===== src/rtl/fir_pkg.sv =====
// -----------------------------------------------------------------------------
// fir_pkg
// Shared definitions for the time-multiplexed single-MAC FIR sequencer:
// datapath widths and the sequencer state encoding.
// -----------------------------------------------------------------------------
package fir_pkg;

    // Sample, coefficient and accumulator widths.
    localparam int FIR_DW   = 16;
    localparam int FIR_CW   = 16;
    localparam int FIR_ACCW = 32;

    // Sequencer states. INIT zeroes the sample RAM, IDLE is the only state
    // that accepts work, WRITE stores the new sample, RUN walks the taps,
    // DRAIN absorbs the last RAM read latency, HOLD presents the result.
    typedef enum logic [2:0] {
        INIT  = 3'd0,
        IDLE  = 3'd1,
        WRITE = 3'd2,
        RUN   = 3'd3,
        DRAIN = 3'd4,
        HOLD  = 3'd5
    } fir_state_t;

    // Circular tap address: newest sample sits at wptr, tap k reads k
    // samples back. The subtraction wraps naturally at the address width.
    function automatic logic [7:0] fir_tap_addr(input logic [7:0] wptr,
                                                input logic [7:0] k);
        fir_tap_addr = wptr - k;
    endfunction

endpackage


===== src/rtl/fir_mac_acc.sv =====
// -----------------------------------------------------------------------------
// fir_mac_acc
// Signed 16x16 multiply feeding a 32-bit two's-complement wrapping
// accumulator.
//
// Ports:
//   i_clk   - clock
//   i_rst   - asynchronous active-high reset, clears the accumulator
//   i_clr   - synchronous clear (start of a filter pass)
//   i_en    - add the current product into the accumulator
//   i_smp   - signed sample operand
//   i_coef  - signed coefficient operand
//   o_acc   - accumulator value (registered)
// -----------------------------------------------------------------------------
module fir_mac_acc
    import fir_pkg::*;
(
    input  logic                       i_clk,
    input  logic                       i_rst,
    input  logic                       i_clr,
    input  logic                       i_en,
    input  logic signed [FIR_DW-1:0]   i_smp,
    input  logic signed [FIR_CW-1:0]   i_coef,
    output logic signed [FIR_ACCW-1:0] o_acc
);

    logic signed [FIR_ACCW-1:0] w_smp_ext;
    logic signed [FIR_ACCW-1:0] w_coef_ext;
    logic signed [FIR_ACCW-1:0] w_prod;
    logic signed [FIR_ACCW-1:0] r_acc;

    // Sign-extend both operands to the accumulator width; the low 32 bits of
    // the 32x32 product equal the exact signed 16x16 product.
    assign w_smp_ext  = FIR_ACCW'(i_smp);
    assign w_coef_ext = FIR_ACCW'(i_coef);
    assign w_prod     = w_smp_ext * w_coef_ext;

    // Accumulator register: clear has priority, addition wraps modulo 2^32.
    always_ff @(posedge i_clk or posedge i_rst) begin
        if (i_rst) begin
            r_acc <= 32'sd0;
        end else if (i_clr) begin
            r_acc <= 32'sd0;
        end else if (i_en) begin
            r_acc <= r_acc + w_prod;
        end else begin
            r_acc <= r_acc;
        end
    end

    assign o_acc = r_acc;

endmodule


===== src/rtl/fir_mac_sequencer.sv =====
// -----------------------------------------------------------------------------
// fir_mac_sequencer
// Sequencer for a single-MAC FIR: accepts a sample, writes it into an external
// circular sample RAM, walks all taps against an external coefficient RAM and
// presents the 32-bit accumulated result. Coefficient writes are only granted
// in IDLE so they never disturb a pass.
//
// Ports:
//   clk, reset                     - clock, asynchronous active-high reset
//   in_valid/in_ready/in_data      - sample input handshake
//   out_valid/out_ready/out_data   - filter result handshake
//   cfg_we/cfg_ready/cfg_addr/data - coefficient write request
//   smp_we/smp_addr/smp_wdata/rdata- single-port sample RAM (1-cycle read)
//   coef_raddr/coef_rdata          - coefficient RAM read port (1-cycle read)
//   coef_we/coef_waddr/coef_wdata  - coefficient RAM write port
// -----------------------------------------------------------------------------
module fir_mac_sequencer
    import fir_pkg::*;
#(
    parameter int NTAPS = 8,
    parameter int AW    = 3
) (
    input  logic                       clk,
    input  logic                       reset,
    input  logic                       in_valid,
    output logic                       in_ready,
    input  logic signed [FIR_DW-1:0]   in_data,
    output logic                       out_valid,
    input  logic                       out_ready,
    output logic signed [FIR_ACCW-1:0] out_data,
    input  logic                       cfg_we,
    output logic                       cfg_ready,
    input  logic [AW-1:0]              cfg_addr,
    input  logic [FIR_CW-1:0]          cfg_data,
    output logic                       smp_we,
    output logic [AW-1:0]              smp_addr,
    output logic [FIR_DW-1:0]          smp_wdata,
    input  logic [FIR_DW-1:0]          smp_rdata,
    output logic [AW-1:0]              coef_raddr,
    input  logic [FIR_CW-1:0]          coef_rdata,
    output logic                       coef_we,
    output logic [AW-1:0]              coef_waddr,
    output logic [FIR_CW-1:0]          coef_wdata
);

    localparam logic [AW-1:0] LAST_K = AW'(NTAPS - 1);

    fir_state_t                 r_state;
    fir_state_t                 w_state_nxt;
    logic [AW-1:0]              r_k;
    logic [AW-1:0]              w_k_nxt;
    logic [AW-1:0]              r_wptr;
    logic [FIR_DW-1:0]          r_sample;
    logic                       r_mac_en;
    logic                       r_out_valid;
    logic                       w_idle;
    logic                       w_accept;
    logic                       w_out_hs;
    logic                       w_last_k;
    logic                       w_mac_clr;
    logic                       w_smp_we;
    logic [AW-1:0]              w_smp_addr;
    logic [FIR_DW-1:0]          w_smp_wdata;
    logic [AW-1:0]              w_coef_raddr;
    logic [AW-1:0]              w_tap_addr;
    logic [7:0]                 w_tap_addr8;
    logic signed [FIR_ACCW-1:0] w_acc;

    assign w_idle    = (r_state == IDLE);
    assign w_last_k  = (r_k == LAST_K);
    // Config wins over a sample in the same cycle, so the sample waits.
    assign w_accept  = w_idle & in_valid & ~cfg_we;
    assign w_out_hs  = (r_state == HOLD) & out_ready;
    assign w_mac_clr = (r_state == WRITE);

    assign w_tap_addr8 = fir_tap_addr(8'(r_wptr), 8'(r_k));
    assign w_tap_addr  = w_tap_addr8[AW-1:0];

    // Next-state and tap/init counter logic.
    always_comb begin
        w_state_nxt = r_state;
        w_k_nxt     = r_k;
        case (r_state)
            INIT: begin
                if (w_last_k) begin
                    w_state_nxt = IDLE;
                    w_k_nxt     = {AW{1'b0}};
                end else begin
                    w_state_nxt = INIT;
                    w_k_nxt     = r_k + AW'(1);
                end
            end
            IDLE: begin
                if (w_accept) begin
                    w_state_nxt = WRITE;
                end else begin
                    w_state_nxt = IDLE;
                end
                w_k_nxt = {AW{1'b0}};
            end
            WRITE: begin
                w_state_nxt = RUN;
                w_k_nxt     = {AW{1'b0}};
            end
            RUN: begin
                if (w_last_k) begin
                    w_state_nxt = DRAIN;
                    w_k_nxt     = {AW{1'b0}};
                end else begin
                    w_state_nxt = RUN;
                    w_k_nxt     = r_k + AW'(1);
                end
            end
            DRAIN: begin
                w_state_nxt = HOLD;
                w_k_nxt     = {AW{1'b0}};
            end
            HOLD: begin
                if (out_ready) begin
                    w_state_nxt = IDLE;
                end else begin
                    w_state_nxt = HOLD;
                end
                w_k_nxt = {AW{1'b0}};
            end
            default: begin
                w_state_nxt = INIT;
                w_k_nxt     = {AW{1'b0}};
            end
        endcase
    end

    // State, counter, write pointer and sample latch registers.
    always_ff @(posedge clk or posedge reset) begin
        if (reset) begin
            r_state     <= INIT;
            r_k         <= {AW{1'b0}};
            r_wptr      <= {AW{1'b0}};
            r_sample    <= {FIR_DW{1'b0}};
            r_mac_en    <= 1'b0;
            r_out_valid <= 1'b0;
        end else begin
            r_state     <= w_state_nxt;
            r_k         <= w_k_nxt;
            // The slot advances only once the result has been consumed.
            r_wptr      <= w_out_hs ? (r_wptr + AW'(1)) : r_wptr;
            r_sample    <= w_accept ? in_data : r_sample;
            // A tap issued in RUN returns its RAM data one cycle later.
            r_mac_en    <= (r_state == RUN);
            r_out_valid <= (w_state_nxt == HOLD);
        end
    end

    // RAM address/control generation.
    always_comb begin
        w_smp_we     = 1'b0;
        w_smp_addr   = r_wptr;
        w_smp_wdata  = {FIR_DW{1'b0}};
        w_coef_raddr = {AW{1'b0}};
        case (r_state)
            INIT: begin
                // Gated so the RAM sees no write while reset is held.
                w_smp_we   = ~reset;
                w_smp_addr = r_k;
            end
            WRITE: begin
                w_smp_we    = 1'b1;
                w_smp_addr  = r_wptr;
                w_smp_wdata = r_sample;
            end
            RUN: begin
                w_smp_addr   = w_tap_addr;
                w_coef_raddr = r_k;
            end
            IDLE, DRAIN, HOLD: begin
                w_smp_we = 1'b0;
            end
            default: begin
                w_smp_we = 1'b0;
            end
        endcase
    end

    fir_mac_acc u_mac (
        .i_clk  (clk),
        .i_rst  (reset),
        .i_clr  (w_mac_clr),
        .i_en   (r_mac_en),
        .i_smp  (smp_rdata),
        .i_coef (coef_rdata),
        .o_acc  (w_acc)
    );

    assign in_ready   = w_idle & ~cfg_we;
    assign cfg_ready  = w_idle;
    assign coef_we    = cfg_we & w_idle;
    assign coef_waddr = cfg_addr;
    assign coef_wdata = cfg_data;

    assign smp_we     = w_smp_we;
    assign smp_addr   = w_smp_addr;
    assign smp_wdata  = w_smp_wdata;
    assign coef_raddr = w_coef_raddr;

    assign out_valid  = r_out_valid;
    assign out_data   = w_acc;

endmodule


===== config.mk =====
export PLATFORM = asap7
export DESIGN_NAME = fir_mac_sequencer
export DESIGN_NICKNAME = d
export VERILOG_FILES = /design/src/rtl/fir_pkg.sv /design/src/rtl/fir_mac_acc.sv /design/src/rtl/fir_mac_sequencer.sv
export SDC_FILE = /design/constraint.sdc
export NUM_CORES = 1
export LEC_CHECK = 0
export BUFFER_PORTS_ARGS = -buffer_cell BUFx2_ASAP7_75t_R
export CAP_MARGIN = 25
export CORE_MARGIN = 1.2
export CORE_UTILIZATION = 30
export CORNER = TC
export DETAILED_ROUTE_END_ITERATION = 12
export PLACE_DENSITY = 0.47
export RECOVER_POWER = 25
export SYNTH_ARGS = -nofsm -noshare
export SYNTH_HDL_FRONTEND = slang
export SYNTH_SLANG_ARGS = --single-unit

===== constraint.sdc =====
# times in ps, capacitances in fF
create_clock -name clk -period 1330 [get_ports clk]
set_input_delay 133 -clock clk [delete_from_list [all_inputs] [get_ports clk]]
set_output_delay 133 -clock clk [all_outputs]
set_load 2 [all_outputs]

===== asap7_excerpts/config.mk =====
# From asap7/config.mk (excerpt)
# The design's config.mk overrides what is set with ?=.
export DONT_USE_CELLS          = *x1p*_ASAP7* *xp*_ASAP7*
export DONT_USE_CELLS          += SDF* ICG*
export MIN_ROUTING_LAYER       ?= M2
export MIN_CLK_ROUTING_LAYER   ?= M4
export MAX_ROUTING_LAYER       ?= M7

===== asap7_excerpts/tech.lef =====
# From asap7/lef/asap7_tech_1x_201209.lef (excerpt)
LAYER M2
  TYPE ROUTING ;
  DIRECTION HORIZONTAL ;
  WIDTH 0.018 ;
  PITCH 0.045 0.036 ;
END M2
LAYER M3
  TYPE ROUTING ;
  DIRECTION VERTICAL ;
  PITCH 0.036 ;
  WIDTH 0.018 ;
END M3
LAYER M4
  TYPE ROUTING ;
  DIRECTION HORIZONTAL ;
  PITCH 0.048 ;
  WIDTH 0.024 ;
END M4
LAYER M5
  TYPE ROUTING ;
  DIRECTION VERTICAL ;
  PITCH 0.048 ;
  WIDTH 0.024 ;
END M5
LAYER M6
  TYPE ROUTING ;
  DIRECTION HORIZONTAL ;
  PITCH 0.064 ;
  WIDTH 0.032 ;
END M6
LAYER M7
  TYPE ROUTING ;
  DIRECTION VERTICAL ;
  PITCH 0.064 ;
  WIDTH 0.032 ;
  TYPE ROUTING ;
  DIRECTION VERTICAL ;
END M7
# From asap7/lef/asap7sc7p5t_28_R_1x_220121a.lef (excerpt)
SITE asap7sc7p5t
  CLASS CORE ;
  SIZE 0.054 BY 0.270 ;
END asap7sc7p5t

===== asap7_excerpts/setRC.tcl =====
# From asap7/setRC.tcl (excerpt)
# Resistance in kohm and capacitance in fF, per um of wire. Final timing uses extracted values instead.
set_layer_rc -layer M2 -resistance 4.62311E-02 -capacitance 1.84542E-01
set_layer_rc -layer M3 -resistance 3.63251E-02 -capacitance 1.53955E-01
set_layer_rc -layer M4 -resistance 2.03083E-02 -capacitance 1.89434E-01
set_layer_rc -layer M5 -resistance 1.93005E-02 -capacitance 1.71593E-01
set_layer_rc -layer M6 -resistance 1.18619E-02 -capacitance 1.76146E-01
set_layer_rc -layer M7 -resistance 1.25311E-02 -capacitance 1.47030E-01
set_wire_rc -signal -resistance 3.23151E-02 -capacitance 1.73323E-01
set_wire_rc -clock -resistance 5.13971E-02 -capacitance 1.44549E-01

===== asap7_excerpts/cells.lib =====
/* Excerpt of the cell library that the flow read, with its values unchanged. It holds, for a
   selection of cell families, the type with the most instances after synthesis of run 1. It also
   covers part of the worst setup path after synthesis of run 1. Delay tables are given for some
   arcs of that path. Of an arc's conditions, only those that set its delay on the path are kept.
   All files have the units and conditions of the first. Everything else is left out. */
/* asap7/lib/NLDM/asap7sc7p5t_AO_RVT_TT_nldm_211120.lib.gz */
library (asap7sc7p5t_AO_RVT_TT_nldm_211120) {
  delay_model : table_lookup;
  capacitive_load_unit (1,ff);
  leakage_power_unit : "1pW";
  time_unit : "1ps";
  voltage_unit : "1V";
  nom_temperature : 25;
  nom_voltage : 0.7;
  operating_conditions (PVT_0P7V_25C) {
    process : 1;
    temperature : 25;
    voltage : 0.7;
  }
  lu_table_template (delay_template_7x7_x1) {
    variable_1 : input_net_transition;
    variable_2 : total_output_net_capacitance;
  }
  cell (AO32x1_ASAP7_75t_R) {
    area : 0.11664;
    pin (Y) {
      direction : output;
      function : "(A1 * A2 * A3) + (B1 * B2)";
      timing () {
        related_pin : "B1";
        timing_sense : positive_unate;
        timing_type : combinational;
        when : "(A1 * A2 * !A3 * B2)";
        cell_fall (delay_template_7x7_x1) {
          index_1 ("5, 10, 20, 40, 80, 160, 320");
          index_2 ("0.72, 1.44, 2.88, 5.76, 11.52, 23.04, 46.08");
          values ( \
            "28.1341, 31.5512, 37.2721, 47.3542, 66.3508, 103.86, 178.565", \
            "29.5465, 33.0748, 38.6973, 48.7076, 67.7304, 105.217, 179.944", \
            "32.463, 35.9005, 41.6236, 51.7072, 70.7364, 108.23, 182.956", \
            "38.9899, 42.4135, 48.0494, 58.1368, 77.1739, 114.661, 189.391", \
            "48.9623, 52.5583, 58.47, 68.7545, 87.906, 125.388, 200.053", \
            "62.83, 66.6937, 72.8497, 83.2436, 102.449, 140.196, 214.97", \
            "81.551, 85.9403, 92.5826, 103.306, 122.666, 160.253, 235.285" \
          );
        }
      }
    }
    pin (A1) {
      direction : input;
      capacitance : 0.502399;
    }
    pin (A2) {
      direction : input;
      capacitance : 0.416872;
    }
    pin (A3) {
      direction : input;
      capacitance : 0.465327;
    }
    pin (B1) {
      direction : input;
      capacitance : 0.443051;
    }
    pin (B2) {
      direction : input;
      capacitance : 0.401133;
    }
  }
}
/* asap7/lib/NLDM/asap7sc7p5t_INVBUF_RVT_TT_nldm_220122.lib.gz */
library (asap7sc7p5t_INVBUF_RVT_TT_nldm_211120) {
  cell (INVx1_ASAP7_75t_R) {
    area : 0.04374;
    leakage_power () {
      value : 51.1588;
    }
    pin (Y) {
      direction : output;
      function : "!A";
    }
    pin (A) {
      direction : input;
      capacitance : 0.619928;
    }
  }
}
/* asap7/lib/NLDM/asap7sc7p5t_OA_RVT_TT_nldm_211120.lib.gz */
library (asap7sc7p5t_OA_RVT_TT_nldm_211120) {
  lu_table_template (delay_template_7x7_x1) {
    variable_1 : input_net_transition;
    variable_2 : total_output_net_capacitance;
  }
  cell (OA21x2_ASAP7_75t_R) {
    area : 0.10206;
    pin (Y) {
      direction : output;
      function : "(A1 * B) + (A2 * B)";
      timing () {
        related_pin : "A2";
        timing_sense : positive_unate;
        timing_type : combinational;
        cell_fall (delay_template_7x7_x1) {
          index_1 ("5, 10, 20, 40, 80, 160, 320");
          index_2 ("1.44, 2.88, 5.76, 11.52, 23.04, 46.08, 92.16");
          values ( \
            "23.7496, 27.2029, 32.9431, 43.0255, 62.0723, 99.6304, 174.522", \
            "25.1128, 28.5773, 34.3032, 44.415, 63.4473, 101.005, 175.893", \
            "28.2634, 31.7266, 37.4671, 47.5623, 66.6215, 104.268, 179.098", \
            "34.282, 37.7652, 43.53, 53.5663, 72.6427, 110.264, 185.039", \
            "42.9291, 46.6267, 52.5942, 62.9456, 82.053, 119.585, 194.456", \
            "55.0393, 59.0121, 65.3016, 75.7632, 95.0174, 132.842, 207.39", \
            "71.4792, 75.9554, 82.7653, 93.5677, 112.82, 150.28, 225.441" \
          );
        }
      }
    }
    pin (A1) {
      direction : input;
      capacitance : 0.554684;
    }
    pin (A2) {
      direction : input;
      capacitance : 0.584891;
    }
    pin (B) {
      direction : input;
      capacitance : 0.572654;
    }
  }
}
/* asap7/lib/NLDM/asap7sc7p5t_SIMPLE_RVT_TT_nldm_211120.lib.gz */
library (asap7sc7p5t_SIMPLE_RVT_TT_nldm_211120) {
  lu_table_template (delay_template_7x7_x1) {
    variable_1 : input_net_transition;
    variable_2 : total_output_net_capacitance;
  }
  cell (AND2x2_ASAP7_75t_R) {
    area : 0.08748;
    leakage_power () {
      value : 149.786;
    }
    pin (Y) {
      direction : output;
      function : "(A * B)";
    }
    pin (A) {
      direction : input;
      capacitance : 0.483326;
    }
    pin (B) {
      direction : input;
      capacitance : 0.526322;
    }
  }
  cell (FAx1_ASAP7_75t_R) {
    area : 0.20412;
    leakage_power () {
      value : 212.189;
    }
    pin (CON) {
      direction : output;
      function : "(!A * !B) + (!A * !CI) + (!B * !CI)";
    }
    pin (SN) {
      direction : output;
      function : "(A * B * !CI) + (A * !B * CI) + (!A * B * CI) + (!A * !B * !CI)";
    }
    pin (A) {
      direction : input;
      capacitance : 1.82696;
    }
    pin (B) {
      direction : input;
      capacitance : 1.99671;
    }
    pin (CI) {
      direction : input;
      capacitance : 1.49446;
    }
  }
  cell (NAND2x1_ASAP7_75t_R) {
    area : 0.08748;
    leakage_power () {
      value : 91.2355;
    }
    pin (Y) {
      direction : output;
      function : "(!A) + (!B)";
    }
    pin (A) {
      direction : input;
      capacitance : 0.990183;
    }
    pin (B) {
      direction : input;
      capacitance : 0.990331;
    }
  }
  cell (OR3x2_ASAP7_75t_R) {
    area : 0.10206;
    pin (Y) {
      direction : output;
      function : "(A) + (B) + (C)";
      timing () {
        related_pin : "A";
        timing_sense : positive_unate;
        timing_type : combinational;
        cell_fall (delay_template_7x7_x1) {
          index_1 ("5, 10, 20, 40, 80, 160, 320");
          index_2 ("1.44, 2.88, 5.76, 11.52, 23.04, 46.08, 92.16");
          values ( \
            "32.7039, 36.8597, 43.4766, 54.4898, 74.2525, 112.086, 187.126", \
            "33.7631, 37.9103, 44.5326, 55.5677, 75.3461, 113.181, 188.191", \
            "36.3587, 40.5017, 47.1283, 58.1856, 77.9579, 115.821, 190.845", \
            "42.4764, 46.6006, 53.2146, 64.2504, 84.0302, 121.874, 196.896", \
            "52.5045, 56.7362, 63.5344, 74.794, 94.5942, 132.389, 207.349", \
            "66.9713, 71.4375, 78.422, 89.8172, 109.93, 147.933, 222.669", \
            "87.2224, 92.1889, 99.6189, 111.441, 131.646, 169.746, 245.161" \
          );
        }
      }
    }
    pin (A) {
      direction : input;
      capacitance : 0.59146;
    }
    pin (B) {
      direction : input;
      capacitance : 0.551112;
    }
    pin (C) {
      direction : input;
      capacitance : 0.58047;
    }
  }
}

Word level (Yosys, flattened, before mapping)
Index checks and enable logic that the tools add are counted.
{ "classes": {"n_reduce_logical": 3, "n_eq_ne": 7, "mul": 1, "bitwise_logic": 7, "addsub": 4, "n_mux": 13} }
{ "op_table": {"columns": ["operator", "n"], "rows": [
  ["2-to-1 mux 32 bit", 2],
  ["adder 32 bit", 1],
  ["multiplier 16 x 16 -> 32 bit", 1],
  ["one-hot mux 3 bit (6 select lines)", 1],
  ["2-to-1 mux 16 bit", 1],
  ["2-to-1 mux 3 bit", 5],
  ["equality test 3 bit, second input constant", 4],
  ["adder 3 x 1 -> 3 bit, second input constant", 2],
  ["equality test 3 x 2 -> 1 bit, second input constant", 2],
  ["one-hot mux 3 bit (2 select lines)", 1],
  ["AND 1 bit", 5],
  ["equality test 3 x 1 -> 1 bit, second input constant", 1],
  ["zero test 3 bit", 1],
  ["subtractor 3 bit", 1],
  ["2-to-1 mux 2 bit", 1],
  ["NOT 1 bit", 2],
  ["one-hot mux 1 bit (2 select lines)", 1],
  ["nonzero test 2 bit", 1],
  ["OR reduction 2 bit", 1],
  ["2-to-1 mux 1 bit", 1]
]} }
{ "word_totals": {"elab_cells": 42, "ff_bits": 59, "out_inout_bits": 78, "in_bits": 72} }

Logic depth before layout (Yosys ltp)
Gate-level depths: netlist of run 1.
{ "depth": {"depth_word": 6, "depth_mapped": 27, "mapped_depth_nobuf": 26} }

By module
A second synthesis of run 1 with hierarchy kept.
{ "unflattened": {"cells_unflattened": 1766, "area_unflattened_um2": 199.469} }
{ "modules_own_cells": {"columns": ["mod", "instances", "cells_per_inst", "area_each_um2", "seq_area_each_um2"], "rows": [
  ["fir_mac_acc", 1, 1588, 175.281, 12.131],
  ["fir_mac_sequencer", 1, 178, 24.188, 10.235]
]} }

Least setup slack after synthesis of run 1
OpenSTA, ideal clock, no wires.
{ "synth_path": {"kind": "input to register", "startpoint": "in coef_rdata[2]", "endpoint": "reg u_mac.r_acc[31] (netlist: u_mac.o_acc[31])", "path_slack_ps": 370.4, "cell_stages": 27, "setup_ps": 8.7, "required_ps": 1321.3, "arrival_ps": 951.0, "n_path_buf": 1, "path_cell_list": "BUFx2 -> XNOR2x2 -> XNOR2x2 -> AND2x2 -> AO21x1 -> AO32x1 -> NAND2x1 -> INVx1 -> FAx1 -> INVx1 -> FAx1 -> INVx1 -> FAx1 -> INVx1 -> FAx1 -> XOR2x2 -> NAND2x1 -> OA21x2 -> MAJx2 -> MAJx2 -> MAJx2 -> MAJx2 -> INVx1 -> OR4x1 -> AND2x2 -> OAI21x1 -> OR3x2"} }
{ "synth_between": {"elab_chain_len": 4} }
{ "synth_rtl": {"columns": ["item", "line_no", "text"], "rows": [
  ["start, declared", "fir_mac_sequencer.sv:40", "input logic [FIR_CW-1:0] coef_rdata,"],
  ["multiplier 16 x 16 -> 32 bit", "fir_mac_acc.sv:36", "assign w_prod = w_smp_ext * w_coef_ext;"],
  ["adder 32 bit", "fir_mac_acc.sv:45", "r_acc <= r_acc + w_prod;"],
  ["2-to-1 mux 32 bit", "fir_mac_acc.sv:44", "end else if (i_en) begin"],
  ["2-to-1 mux 32 bit", "fir_mac_acc.sv:42", "end else if (i_clr) begin"],
  ["end signal, assigned", "fir_mac_acc.sv:45", null],
  ["end signal, assigned", "fir_mac_acc.sv:47", "r_acc <= r_acc;"],
  ["end, declared", "fir_mac_acc.sv:30", "logic signed [FIR_ACCW-1:0] r_acc;"]
]} }
Every way passes these cells. The select of a mux whose other input is x is not followed.
A chain may end at the register's enable or synchronous reset.

Worst setup path in the final report of run 1
{ "layout_path": {"startpoint": "in coef_rdata[1]", "endpoint": "reg u_mac.r_acc[31] (netlist: u_mac.o_acc[31])"} }
Same word-level chain as after synthesis.

The excerpt's cells in the synthesized netlist of run 1
{ "synth_cell_usage": {"columns": ["lib_cell", "n", "area_um2"], "rows": [
  ["INVx1", 488, 21.345],
  ["FAx1", 273, 55.725],
  ["AND2x2", 222, 19.421],
  ["NAND2x1", 109, 9.535],
  ["OA21x2", 44, 4.491],
  ["AO32x1", 5, 0.583],
  ["OR3x2", 1, 0.102],
  ["types not in the excerpt (33)", 621, 87.436],
  ["total", 1763, 198.638]
]} }

Cell delays on the worst setup path before layout of run 1
OpenSTA, ideal clock, no wires.
{ "synth_launch": {"kind": "input to register", "input_arrival_ps": 133.0} }
{ "synth_path_arcs": {"columns": ["lib_cell", "pins", "edge_in_out", "in_slew_ps", "load_cap_fF", "arc_delay_ps", "t_out_ps"], "rows": [
  ["BUFx2", "A -> Y", "fall -> fall", 0.0, 7.11, 27.3, 160.3],
  ["XNOR2x2", "A -> Y", "fall -> rise", 28.1, 1.96, 35.6, 196.0],
  ["XNOR2x2", "B -> Y", "rise -> fall", 15.1, 0.94, 35.7, 231.7],
  ["AND2x2", "B -> Y", "fall -> fall", 10.4, 8.65, 34.1, 265.8],
  ["AO21x1", "B -> Y", "fall -> fall", 33.5, 0.44, 26.3, 292.1],
  ["AO32x1", "B1 -> Y", "fall -> fall", 8.6, 0.99, 30.5, 322.6],
  ["NAND2x1", "B -> Y", "fall -> rise", 13.7, 2.11, 17.3, 339.9],
  ["INVx1", "A -> Y", "rise -> fall", 27.8, 8.97, 40.9, 380.8],
  ["FAx1", "CI -> CON", "fall -> rise", 62.9, 0.62, 33.6, 414.4],
  ["FAx1", "CON -> SN", "rise -> fall", 46.5, 0.62, 18.5, 432.9],
  ["INVx1", "A -> Y", "fall -> rise", 39.9, 1.82, 22.7, 455.5],
  ["FAx1", "A -> SN", "rise -> fall", 26.2, 0.62, 41.8, 497.3],
  ["[4 not listed]", null, null, null, null, null, null],
  ["XOR2x2", "B -> Y", "fall -> rise", 59.0, 2.44, 50.3, 704.6],
  ["NAND2x1", "A -> Y", "rise -> fall", 18.3, 2.14, 14.9, 719.5],
  ["OA21x2", "A2 -> Y", "fall -> fall", 18.6, 2.59, 30.6, 750.1],
  ["MAJx2", "C -> Y", "fall -> fall", 15.2, 0.96, 29.0, 779.2],
  ["MAJx2", "C -> Y", "fall -> fall", 12.4, 0.96, 28.2, 807.4],
  ["MAJx2", "C -> Y", "fall -> fall", 12.4, 0.96, 28.2, 835.6],
  ["MAJx2", "C -> Y", "fall -> fall", 11.7, 1.63, 29.7, 865.3],
  ["INVx1", "A -> Y", "fall -> rise", 13.6, 0.54, 8.9, 874.3],
  ["OR4x1", "B -> Y", "rise -> rise", 9.4, 0.48, 14.5, 888.8],
  ["AND2x2", "A -> Y", "rise -> rise", 9.2, 1.25, 20.2, 909.0],
  ["OAI21x1", "B -> Y", "rise -> fall", 11.0, 0.59, 9.7, 918.7],
  ["OR3x2", "A -> Y", "fall -> fall", 14.2, 0.56, 32.3, 951.0]
]} }
{ "synth_capture": {"arrival_ps": 951.0, "required_ps": 1321.3, "path_slack_ps": 370.4} }

==> metrics.txt, run 1 <==
# TYPE chip_impl_metric gauge
chip_impl_metric{name="fp.dieH",unit="um"} 28.1
chip_impl_metric{name="final_layout_size_suffix_gt1_share",unit="%"} 35.6
chip_impl_metric{name="max_slew.worst_pin.slew",unit="ps"} 213
chip_impl_metric{name="route.detailed.vias_per_inst",unit=""} 6.46
chip_impl_metric{name="grt_overflow",unit=""} 0
chip_impl_metric{name="num_vias",unit=""} 13500
chip_impl_metric{name="yosysSeqAreaShare",unit="%"} 11.3
chip_impl_metric{name="synthArstFlopShare",unit="%"} 100
chip_impl_info{name="flip_flop_cell_with_the_highest_count_after_synthesis",value="DFFASRHQNx1"} 1
chip_impl_metric{name="clock_skew",unit="ps"} 3.23
chip_impl_info{name="worstSetupEndpointType",value="register"} 1
chip_impl_metric{name="area.growth.synth_to_final",unit="%"} 6.66
chip_impl_metric{name="post_route_utilization",unit="%"} 32.5
chip_impl_metric{name="crit_arrival",unit="ps"} 1067
chip_impl_metric{name="wire_per_inst",unit="um"} 2.29
chip_impl_metric{name="dp_slack",unit="ps"} 256
chip_impl_metric{name="clk_pin_slew",unit="ps"} 16
chip_impl_metric{name="critical_path.max_fanout",unit=""} 22
chip_impl_metric{name="rrSetupSlack",unit="ps"} 491
chip_impl_metric{name="h-tree-depth",unit=""} 3
chip_impl_metric{name="maxClockFrequency",unit="GHz"} 0.980
chip_impl_metric{name="die-area",unit="um2"} 791
chip_impl_metric{name="core_area",unit="um2"} 651
chip_impl_metric{name="final-hold-violation-count",unit=""} 0
chip_impl_metric{name="drt_first_iter_violations",unit=""} 213
chip_impl_metric{name="cts_buffers",unit=""} 9
chip_impl_metric{name="routed_wirelength",unit="um"} 4790
chip_impl_info{name="grt_setup_unrepaired",value="no"} 1
chip_impl_metric{name="dr.pass1.iters",unit=""} 3
chip_impl_metric{name="port_buffers",unit=""} 111
chip_impl_metric{name="detail_route.wirelength.m2",unit="um"} 1820
chip_impl_metric{name="fin_crit",unit="ps"} 1020
chip_impl_metric{name="starting_density_of_the_core",unit="%"} 30.5
chip_impl_metric{name="synth_cells",unit=""} 1763
chip_impl_metric{name="hpwlAfterDp",unit="um"} 3990
chip_impl_metric{name="ctsResizeCount",unit=""} 0
chip_impl_metric{name="detailroute.wirelength.m4",unit="um"} 275
chip_impl_metric{name="synth.distinct_cells",unit=""} 40
chip_impl_metric{name="placement_rows",unit=""} 94
chip_impl_metric{name="postSynthRegisterBits",unit=""} 59
chip_impl_metric{name="ant_nets",unit=""} 0
chip_impl_metric{name="gpl.final_weighted_congestion",unit=""} 0.567
chip_impl_metric{name="grt_first_pass_wirelength",unit="um"} 7540
chip_impl_metric{name="horizontal_die_dimension",unit="um"} 28.1
chip_impl_metric{name="worst_ep_required_time",unit="ps"} 1377
chip_impl_info{name="worst_hold_path_type",value="reg -> reg"} 1
chip_impl_metric{name="ctsHoldBuffers",unit=""} 0
chip_impl_metric{name="final.setup.tns",unit="ps"} 0
chip_impl_metric{name="grt_max_degree",unit=""} 38
chip_impl_metric{name="ioPinCount",unit=""} 150
chip_impl_info{name="crit_path_start_kind",value="primary input"} 1
chip_impl_metric{name="gr-usage-all-layers",unit="%"} 7.48
chip_impl_metric{name="finalSetupViolCount",unit=""} 0
chip_impl_metric{name="final_min_period_over_clock_period",unit="%"} 76.7
chip_impl_metric{name="insertion_delay",unit="ps"} 55
chip_impl_metric{name="worst_slew_margin_relative_to_its_limit",unit="%"} 33.4
chip_impl_metric{name="mappedNetlistArea",unit="um2"} 199
chip_impl_metric{name="synthesis.yosys.warnings",unit=""} 1
chip_impl_metric{name="fillerInstances",unit=""} 3406
chip_impl_metric{name="clock_sink_count",unit=""} 59
chip_impl_info{name="cts_tree",value="done"} 1
chip_impl_metric{name="num-nets-final",unit=""} 2198
chip_impl_metric{name="num_antenna_cells",unit=""} 0
chip_impl_metric{name="timing.final.max_slew_violations",unit=""} 0
chip_impl_info{name="outcome",value="completed"} 1
chip_impl_metric{name="cts-root-to-sink-buffers",unit=""} 2
chip_impl_metric{name="timing.final.ws_setup",unit="ps"} 310
chip_impl_info{name="master_cell_of_the_clock_root_buffer",value="BUFx8"} 1
chip_impl_metric{name="post_synth.cell_area_avg",unit="um2"} 0.113
chip_impl_metric{name="post-cts-setup-buffers",unit=""} 0
chip_impl_info{name="crit_type",value="in -> reg"} 1
chip_impl_metric{name="max_cap_violations",unit=""} 0
chip_impl_metric{name="first_global_vias",unit=""} 13600
chip_impl_metric{name="hold_ws",unit="ps"} 60.3
chip_impl_metric{name="routed-wl-m3",unit="um"} 2570
chip_impl_metric{name="detail_route.drc_violations",unit=""} 0
==> per-layer routing <==
metal  part of all wire [%]  vias to the layer above  track usage, %
M2                       38                     8205            17.0
M4                      5.7                      131            1.20
M5                      2.4                        8            1.10
M7                        0                        -               0
M1                        -                     4629               -
M3                       54                      561            16.7
M6                    0.021                        0          0.0309
==> registers in the layout, indices dropped and copies added, names as in the netlist <==
register     flops
out_valid        1
r_sample        16
r_k              3
u_mac.o_acc     32
r_wptr           3
r_mac_en         1
r_state          3
==> critical path: stages <==
cell and delay (ps):
BUFx2 60, XNOR2x2 49, XNOR2x2 37, AND2x2 36
AO21x1 28, AO32x1 33, NAND2x1 21, INVx1 51
FAx1 58, INVx1 24, FAx1 44, INVx1 20
FAx1 43, INVx1 21, FAx1 85, XOR2x2 57
NAND2x1 16, OA21x2 32, MAJx2 30, MAJx2 29
MAJx2 29, MAJx2 31, INVx1 10, OR4x1 15
AND2x2 21, OAI21x1 10, OR3x2 35
==> per-stage QoR <==
stage                     cells  cell area, um2
after floorplan            1821             201
after global placement     2078             210
after detailed placement   2078             210
after CTS                  2094             212
after global routing       2094             212
final                      2094             212
==> final timing paths <==
| path | from | cells past startpoint | end |
|---|---|---|---|
| max | coef_rdata[1] | 27 | u_mac.o_acc[31]$_DFFE_PP0P_ |
| min | u_mac.o_acc[18]$_DFFE_PP0P_ | 1 | u_mac.o_acc[18]$_DFFE_PP0P_ |
| max reg2reg | u_mac.o_acc[5]$_DFFE_PP0P_ | 19 | u_mac.o_acc[23]$_DFFE_PP0P_ |
| min reg2reg | u_mac.o_acc[18]$_DFFE_PP0P_ | 1 | u_mac.o_acc[18]$_DFFE_PP0P_ |
| max in group asynchronous | reset | 3 | u_mac.o_acc[14]$_DFFE_PP0P_ |
| min in group asynchronous | reset | 2 | r_sample[10]$_DFFE_PP0P_ |
==> Yosys cell counts, types with 3 or more instances <==
library cell  count  share of area [%]
DFFASRHQNx1      59                 11
OR4x1             5               0.26
OA211x2          18                1.1
AND4x1           11               0.57
AOI21x1           3               0.18
NAND2x1         109                4.8
AO22x1            3               0.20
OAI22x1          23                1.7
OR2x2            38                1.7
AND5x1            5               0.29
XOR2x2           61                4.9
OR3x1            12               0.53
XNOR2x2          89                7.2
OAI21x1           7               0.41
NOR2x1           62                2.7
INVx1           488                 11
AND3x1           36                1.6
AO21x1           24                1.1
MAJx2            48                3.2
FAx1            273                 28
AND2x2          222                9.8
AO32x1            5               0.29
OA21x2           44                2.3
BUFx2            93                3.4
==> layout by cell type, fill, tap and decap left out, types with 10 or more instances in the layout <==
cell / count
BUFx2: 112
TIEHIx1: 59
OR3x1: 12
OA211x2: 18
NOR2x1: 62
AND3x1: 36
DFFASRHQNx1: 59
XOR2x2: 61
XNOR2x2: 89
OA21x2: 44
OR2x2: 38
AO21x1: 24
NAND2x1: 109
MAJx2: 48
BUFx8: 10
OAI22x1: 23
AND2x2: 222
INVx1: 488
FAx1: 273
AND4x1: 11
==> cells by family after synthesis <==
logic type	share of synthesized area (%)
adders and majority gates	31.2
xor gates and xnor gates	12.5
AOI/OAI and AO/OA	8.02
and+or+nand+nor	22.7
buffers and inverters	14.3
other	0.0220
DFF	11.3
==> cell type report <==
type,instances,area (um2),share of cell area (%)
clock inverter,5,0.423,0.200
tap,236,6.88,3.25
tie,59,2.58,1.22
multi-input combinational,1120,148,69.8
sequential,59,22.4,10.6
inverter,488,21.3,10.1
timing repair buffer,116,8.51,4.02
clock buffer,11,1.95,0.922
Power of run 1 is not shown: default switching activity piles up to over one toggle a cycle in this logic, so the estimate is an artifact.
==> run 2, diff against run 1 <==
clock period = 950 ps   (was 1330 ps; I/O delays follow)
==> metrics.txt, run 2 (same netlist as run 1, synthesis figures left out) <==
# TYPE chip_impl_metric gauge
chip_impl_info{name="outcome",value="completed"} 1
chip_impl_metric{name="routed_wirelength",unit="um"} 4830
chip_impl_metric{name="dr.pass1.iters",unit=""} 4
chip_impl_metric{name="die-area",unit="um2"} 791
chip_impl_metric{name="grt_overflow",unit=""} 0
chip_impl_metric{name="num_antenna_cells",unit=""} 0
chip_impl_metric{name="num_vias",unit=""} 13700
chip_impl_metric{name="cts_buffers",unit=""} 9
chip_impl_metric{name="h-tree-depth",unit=""} 3
chip_impl_info{name="grt_setup_unrepaired",value="no"} 1
chip_impl_metric{name="clk_pin_slew",unit="ps"} 15
chip_impl_metric{name="ioPinCount",unit=""} 150
chip_impl_metric{name="placement_rows",unit=""} 94
chip_impl_info{name="crit_path_start_kind",value="primary input"} 1
chip_impl_metric{name="largest_reg_flops",unit=""} 32
chip_impl_metric{name="horizontal_die_dimension",unit="um"} 28.1
chip_impl_metric{name="max_slew.worst_pin.slew",unit="ps"} 211
chip_impl_metric{name="area.growth.synth_to_final",unit="%"} 8.38
chip_impl_metric{name="timing.final.ws_setup",unit="ps"} 39.6
chip_impl_metric{name="gpl.final_weighted_congestion",unit=""} 0.572
chip_impl_metric{name="hpwlAfterDp",unit="um"} 4180
chip_impl_metric{name="worst_ep_required_time",unit="ps"} 985
chip_impl_metric{name="dp_slack",unit="ps"} -17.9
chip_impl_metric{name="drt_first_iter_violations",unit=""} 258
chip_impl_metric{name="timing.final.max_slew_violations",unit=""} 0
chip_impl_info{name="worstSetupEndpointType",value="register"} 1
chip_impl_info{name="layout.cells.most_common",value="INVx1"} 1
chip_impl_metric{name="port_buffers",unit=""} 111
chip_impl_metric{name="ctsResizeCount",unit=""} 0
chip_impl_metric{name="detail_route.drc_violations",unit=""} 0
chip_impl_info{name="master_cell_of_the_clock_root_buffer",value="BUFx8"} 1
chip_impl_metric{name="starting_density_of_the_core",unit="%"} 30.5
chip_impl_metric{name="max_cap_violations",unit=""} 0
chip_impl_metric{name="crit_arrival",unit="ps"} 946
chip_impl_metric{name="insertion_delay",unit="ps"} 55
chip_impl_metric{name="clock_sink_count",unit=""} 59
chip_impl_metric{name="fillerInstances",unit=""} 3409
chip_impl_metric{name="grt_max_degree",unit=""} 47
chip_impl_metric{name="fin_crit",unit="ps"} 910
chip_impl_metric{name="route.detailed.vias_per_inst",unit=""} 6.42
chip_impl_metric{name="num-nets-final",unit=""} 2231
chip_impl_metric{name="detailed_place.area",unit="um2"} 213
chip_impl_metric{name="fp.dieH",unit="um"} 28.1
chip_impl_metric{name="first_global_vias",unit=""} 13700
chip_impl_metric{name="core_area",unit="um2"} 651
chip_impl_metric{name="finalSetupViolCount",unit=""} 0
chip_impl_metric{name="ant_nets",unit=""} 0
chip_impl_metric{name="finalInstanceArea",unit="um2"} 215
chip_impl_metric{name="gr-usage-all-layers",unit="%"} 7.56
chip_impl_metric{name="final_layout_size_suffix_gt1_share",unit="%"} 36.7
chip_impl_info{name="crit_type",value="in -> reg"} 1
chip_impl_metric{name="maxClockFrequency",unit="GHz"} 1.10
chip_impl_metric{name="ctsHoldBuffers",unit=""} 0
chip_impl_metric{name="cts-root-to-sink-buffers",unit=""} 2
chip_impl_metric{name="final-hold-violation-count",unit=""} 0
chip_impl_metric{name="critical_path.max_fanout",unit=""} 11
chip_impl_metric{name="post-cts-setup-buffers",unit=""} 0
chip_impl_metric{name="wire_per_inst",unit="um"} 2.27
chip_impl_metric{name="grt_first_pass_wirelength",unit="um"} 7610
chip_impl_info{name="cts_tree",value="done"} 1
chip_impl_info{name="most_used_cells_in_the_layout_excluding_fill_and_tap_cells",value="INVx1, FAx1, AND2x2"} 1
chip_impl_metric{name="final_min_period_over_clock_period",unit="%"} 95.8
chip_impl_metric{name="clock_skew",unit="ps"} 3.80
chip_impl_metric{name="worst_slew_margin_relative_to_its_limit",unit="%"} 34.1
chip_impl_info{name="worst_hold_path_type",value="reg -> reg"} 1
## run 2: final timing paths
kind | start | to | slack (ps) | cells past startpoint
setup / recovery | coef_rdata[1] | u_mac.o_acc[31]$_DFFE_PP0P_ | 40 | 24
hold / removal | u_mac.o_acc[18]$_DFFE_PP0P_ | u_mac.o_acc[18]$_DFFE_PP0P_ | 60 | 1
max in group asynchronous | reset | u_mac.o_acc[25]$_DFFE_PP0P_ | 727 | 3
min in group asynchronous | reset | r_sample[14]$_DFFE_PP0P_ | 71 | 2
hold reg to reg | u_mac.o_acc[18]$_DFFE_PP0P_ | u_mac.o_acc[18]$_DFFE_PP0P_ | 60 | 1
setup reg to reg | u_mac.o_acc[7]$_DFFE_PP0P_ | u_mac.o_acc[31]$_DFFE_PP0P_ | 158 | 16
## run 2: layout make-up
cell class	instances	area (um2)	area share [%]
clock buffer	10	1.78	0.826
clock inverter	6	0.773	0.359
inverter	488	21.3	9.91
multi-input combinational	1120	148	68.7
sequential	59	22.4	10.4
tap	236	6.88	3.20
tie	59	2.58	1.20
timing repair buffer	149	11.8	5.46
## run 2: metrics by stage
stage                     instances  hold WS [ps]  setup TNS, ps  util (%)
final                          2127          60.2              0      33.1
after global routing           2127          58.9              0      33.1
after CTS                      2127          52.0              0      33.1
after detailed placement       2111          60.9          -72.3      32.7
after global placement         2111          60.3          -57.8      32.7
after floorplan                1821          58.3              0         -
## run 2: metal layers
| layer | part of all wire [%] | up-vias | GRT usage [%] | routed length, um |
|---|---|---|---|---|
| M1 | - | 4700 | - | - |
| M2 | 38 | 8250 | 17.3 | 1850 |
| M3 | 54 | 567 | 16.7 | 2590 |
| M4 | 6.0 | 131 | 1.41 | 288 |
| M5 | 2.2 | 8 | 0.951 | 108 |
| M6 | 0.021 | 0 | 0.0309 | 1 |
| M7 | 0 | - | 0 | 0 |
## run 2: critical path: stages
cell and delay, ps:
BUFx2 17, BUFx3 31, BUFx6f 31, NAND2x1 20
FAx1 74, FAx1 55, INVx1 22, FAx1 44
INVx1 19, FAx1 53, INVx1 25, FAx1 45
INVx1 20, FAx1 84, MAJx2 51, MAJx2 29
MAJx2 31, AND3x1 18, AO21x1 21, AO21x2 31
OAI21x1 31, AO21x2 35, AND4x1 33, OR3x2 19
Power of run 2 is left out for the same reason.
==> run 3, diff against run 2 <==
PLACE_DENSITY = not set   (was 0.47)
PLACE_DENSITY_LB_ADDON = 0.08   (was not set)
SLEW_MARGIN = 20   (was not set)
==> metrics.txt, run 3 (same netlist as run 1, synthesis figures left out) <==
# TYPE chip_impl_metric gauge
chip_impl_metric{name="ioPinCount",unit=""} 150
chip_impl_metric{name="critical_path.max_fanout",unit=""} 15
chip_impl_metric{name="dr.pass1.iters",unit=""} 3
chip_impl_info{name="r2r_start",value="u_mac.o_acc[4]$_DFFE_PP0P_"} 1
chip_impl_metric{name="fp.dieH",unit="um"} 28.1
chip_impl_metric{name="insertion_delay",unit="ps"} 56
chip_impl_metric{name="area.growth.synth_to_final",unit="%"} 8.80
chip_impl_metric{name="routed-wl-m3",unit="um"} 2710
chip_impl_metric{name="die-area",unit="um2"} 791
chip_impl_metric{name="fin_crit",unit="ps"} 898
chip_impl_metric{name="starting_density_of_the_core",unit="%"} 30.5
chip_impl_metric{name="grt_first_pass_wirelength",unit="um"} 7890
chip_impl_metric{name="finalSetupViolCount",unit=""} 0
chip_impl_info{name="worstPathCellList",value="BUFx2, BUFx3, AND2x2, FAx1, INVx1, FAx1, INVx1, FAx1, INVx1, FAx1, INVx1, FAx1, INVx1, FAx1, MAJx2, MAJx2, MAJx2, OA211x2, NAND2x1, AO211x2, AND3x1, OR2x2, XNOR2x2, OAI22x1"} 1
chip_impl_metric{name="h-tree-depth",unit=""} 3
chip_impl_metric{name="maxClockFrequency",unit="GHz"} 1.11
chip_impl_metric{name="timing.final.ws_setup",unit="ps"} 51.6
chip_impl_metric{name="detail_route.wirelength.m2",unit="um"} 2010
chip_impl_metric{name="num_antenna_cells",unit=""} 0
chip_impl_metric{name="dp_slack",unit="ps"} 3.03
chip_impl_metric{name="cp.buffers_inverters",unit=""} 7
chip_impl_metric{name="wire_per_inst",unit="um"} 2.40
chip_impl_info{name="endpoint",value="u_mac.o_acc[26]$_DFFE_PP0P_"} 1
chip_impl_metric{name="num-nets-final",unit=""} 2240
chip_impl_metric{name="ant_nets",unit=""} 0
chip_impl_metric{name="crit_arrival",unit="ps"} 928
chip_impl_metric{name="reg2reg_depth",unit=""} 22
chip_impl_metric{name="drt_first_iter_violations",unit=""} 229
chip_impl_metric{name="routed_wirelength",unit="um"} 5140
chip_impl_metric{name="final-hold-violation-count",unit=""} 0
chip_impl_info{name="most_used_cells_in_the_layout_excluding_fill_and_tap_cells",value="INVx1, FAx1, AND2x2"} 1
chip_impl_metric{name="detailroute.wirelength.m4",unit="um"} 274
chip_impl_info{name="crit_type",value="in -> reg"} 1
chip_impl_metric{name="largest_reg_flops",unit=""} 32
chip_impl_info{name="worst_hold_path_type",value="in -> reg"} 1
chip_impl_metric{name="detail_route.drc_violations",unit=""} 0
chip_impl_metric{name="num_vias",unit=""} 13700
chip_impl_info{name="critPathTopFamily",value="adder cells"} 1
chip_impl_metric{name="gr-usage-all-layers",unit="%"} 8.00
chip_impl_info{name="cts_tree",value="done"} 1
chip_impl_info{name="timing.critical_path.from",value="coef_rdata[5]"} 1
chip_impl_info{name="master_cell_of_the_clock_root_buffer",value="BUFx8"} 1
chip_impl_info{name="layout.cells.most_common",value="INVx1"} 1
chip_impl_metric{name="max_cap_violations",unit=""} 0
chip_impl_metric{name="worst_ep_required_time",unit="ps"} 979
chip_impl_metric{name="final.setup.tns",unit="ps"} 0
chip_impl_metric{name="worst_slew_margin_relative_to_its_limit",unit="%"} 30.6
chip_impl_metric{name="port_buffers",unit=""} 111
chip_impl_metric{name="clock_skew",unit="ps"} 3.49
chip_impl_info{name="crit_path_top_delay_cell",value="FAx1"} 1
chip_impl_metric{name="final_layout_size_suffix_gt1_share",unit="%"} 37.0
chip_impl_metric{name="grt_max_degree",unit=""} 47
chip_impl_metric{name="route.detailed.vias_per_inst",unit=""} 6.42
chip_impl_info{name="worstSetupEndpointType",value="register"} 1
chip_impl_info{name="cpMostUsedCell",value="FAx1"} 1
chip_impl_metric{name="clk_pin_slew",unit="ps"} 16
chip_impl_metric{name="cts-root-to-sink-buffers",unit=""} 2
chip_impl_info{name="grt_setup_unrepaired",value="no"} 1
chip_impl_metric{name="ctsResizeCount",unit=""} 0
chip_impl_info{name="crit_path_start_kind",value="primary input"} 1
chip_impl_metric{name="rrSetupSlack",unit="ps"} 159
chip_impl_metric{name="hpwlAfterDp",unit="um"} 4380
chip_impl_metric{name="cts_buffers",unit=""} 9
chip_impl_metric{name="post-cts-setup-buffers",unit=""} 0
chip_impl_metric{name="horizontal_die_dimension",unit="um"} 28.1
chip_impl_metric{name="gpl.final_weighted_congestion",unit=""} 0.579
chip_impl_metric{name="final_min_period_over_clock_period",unit="%"} 94.6
chip_impl_metric{name="core_area",unit="um2"} 651
chip_impl_metric{name="cp.depth",unit=""} 24
chip_impl_metric{name="max_slew.worst_pin.slew",unit="ps"} 222
chip_impl_metric{name="clock_sink_count",unit=""} 59
chip_impl_metric{name="critical_path.max_stage_delay",unit="ps"} 83
chip_impl_metric{name="placement_rows",unit=""} 94
chip_impl_info{name="hold_path_startpoint",value="in_data[0]"} 1
chip_impl_metric{name="timing.final.max_slew_violations",unit=""} 0
chip_impl_metric{name="grt_overflow",unit=""} 0
chip_impl_metric{name="first_global_vias",unit=""} 13700
chip_impl_info{name="worstReg2RegEnd",value="u_mac.o_acc[23]$_DFFE_PP0P_"} 1
chip_impl_metric{name="ctsHoldBuffers",unit=""} 0
chip_impl_info{name="outcome",value="completed"} 1
[run 3: changes by cell type in the layout (fill, tap and decap cells not counted)]
cell          before  now
BUFx3             31   39
BUFx10             1    3
BUFx6f             6    7
CKINVDCx5p33       1    0
INVx3              2    1
INVx4              1    2
INVx6              1    0
[run 3: through the flow]
step	utilization, %	std cells	hold slack [ps]	area [um2]
2_1_floorplan	-	1821	58.3	201
3_3_place_gp	32.8	2120	62.6	214
3_5_place_dp	32.8	2120	63.4	214
4_1_cts	33.2	2136	52.2	216
5_1_grt	33.2	2136	56.6	216
6_report	33.2	2136	60.9	216
[run 3: per-layer routing]
layer | vias up | track usage (%) | share of wire [%]
M1 | 4714 | - | -
M2 | 8320 | 18.2 | 39
M3 | 523 | 17.5 | 53
M4 | 149 | 1.55 | 5.3
M5 | 4 | 1.35 | 2.7
M6 | 0 | 0.0232 | 0
M7 | - | 0 | 0
[run 3: final cells by class]
type	count	area [um2]
timing repair buffer	158	12.6
fill	3540	435
multi-input combinational	1120	148
sequential	59	22.4
clock buffer	12	2.19
tap	236	6.88
clock inverter	4	0.350
inverter	488	21.3
tie	59	2.58
[run 3: worst min-delay path by stage]
stage | endpoint | slack [ps] | depth (start not counted)
2_1_floorplan | u_mac.o_acc[18]$_DFFE_PP0P_ | 58 | 1
3_3_place_gp | u_mac.o_acc[18]$_DFFE_PP0P_ | 63 | 1
3_5_place_dp | u_mac.o_acc[18]$_DFFE_PP0P_ | 63 | 1
4_1_cts | r_sample[0]$_DFFE_PP0P_ | 52 | 2
5_1_grt | r_sample[12]$_DFFE_PP0P_ | 57 | 2
6_report | r_sample[0]$_DFFE_PP0P_ | 61 | 2
Power of run 3 is left out for the same reason.
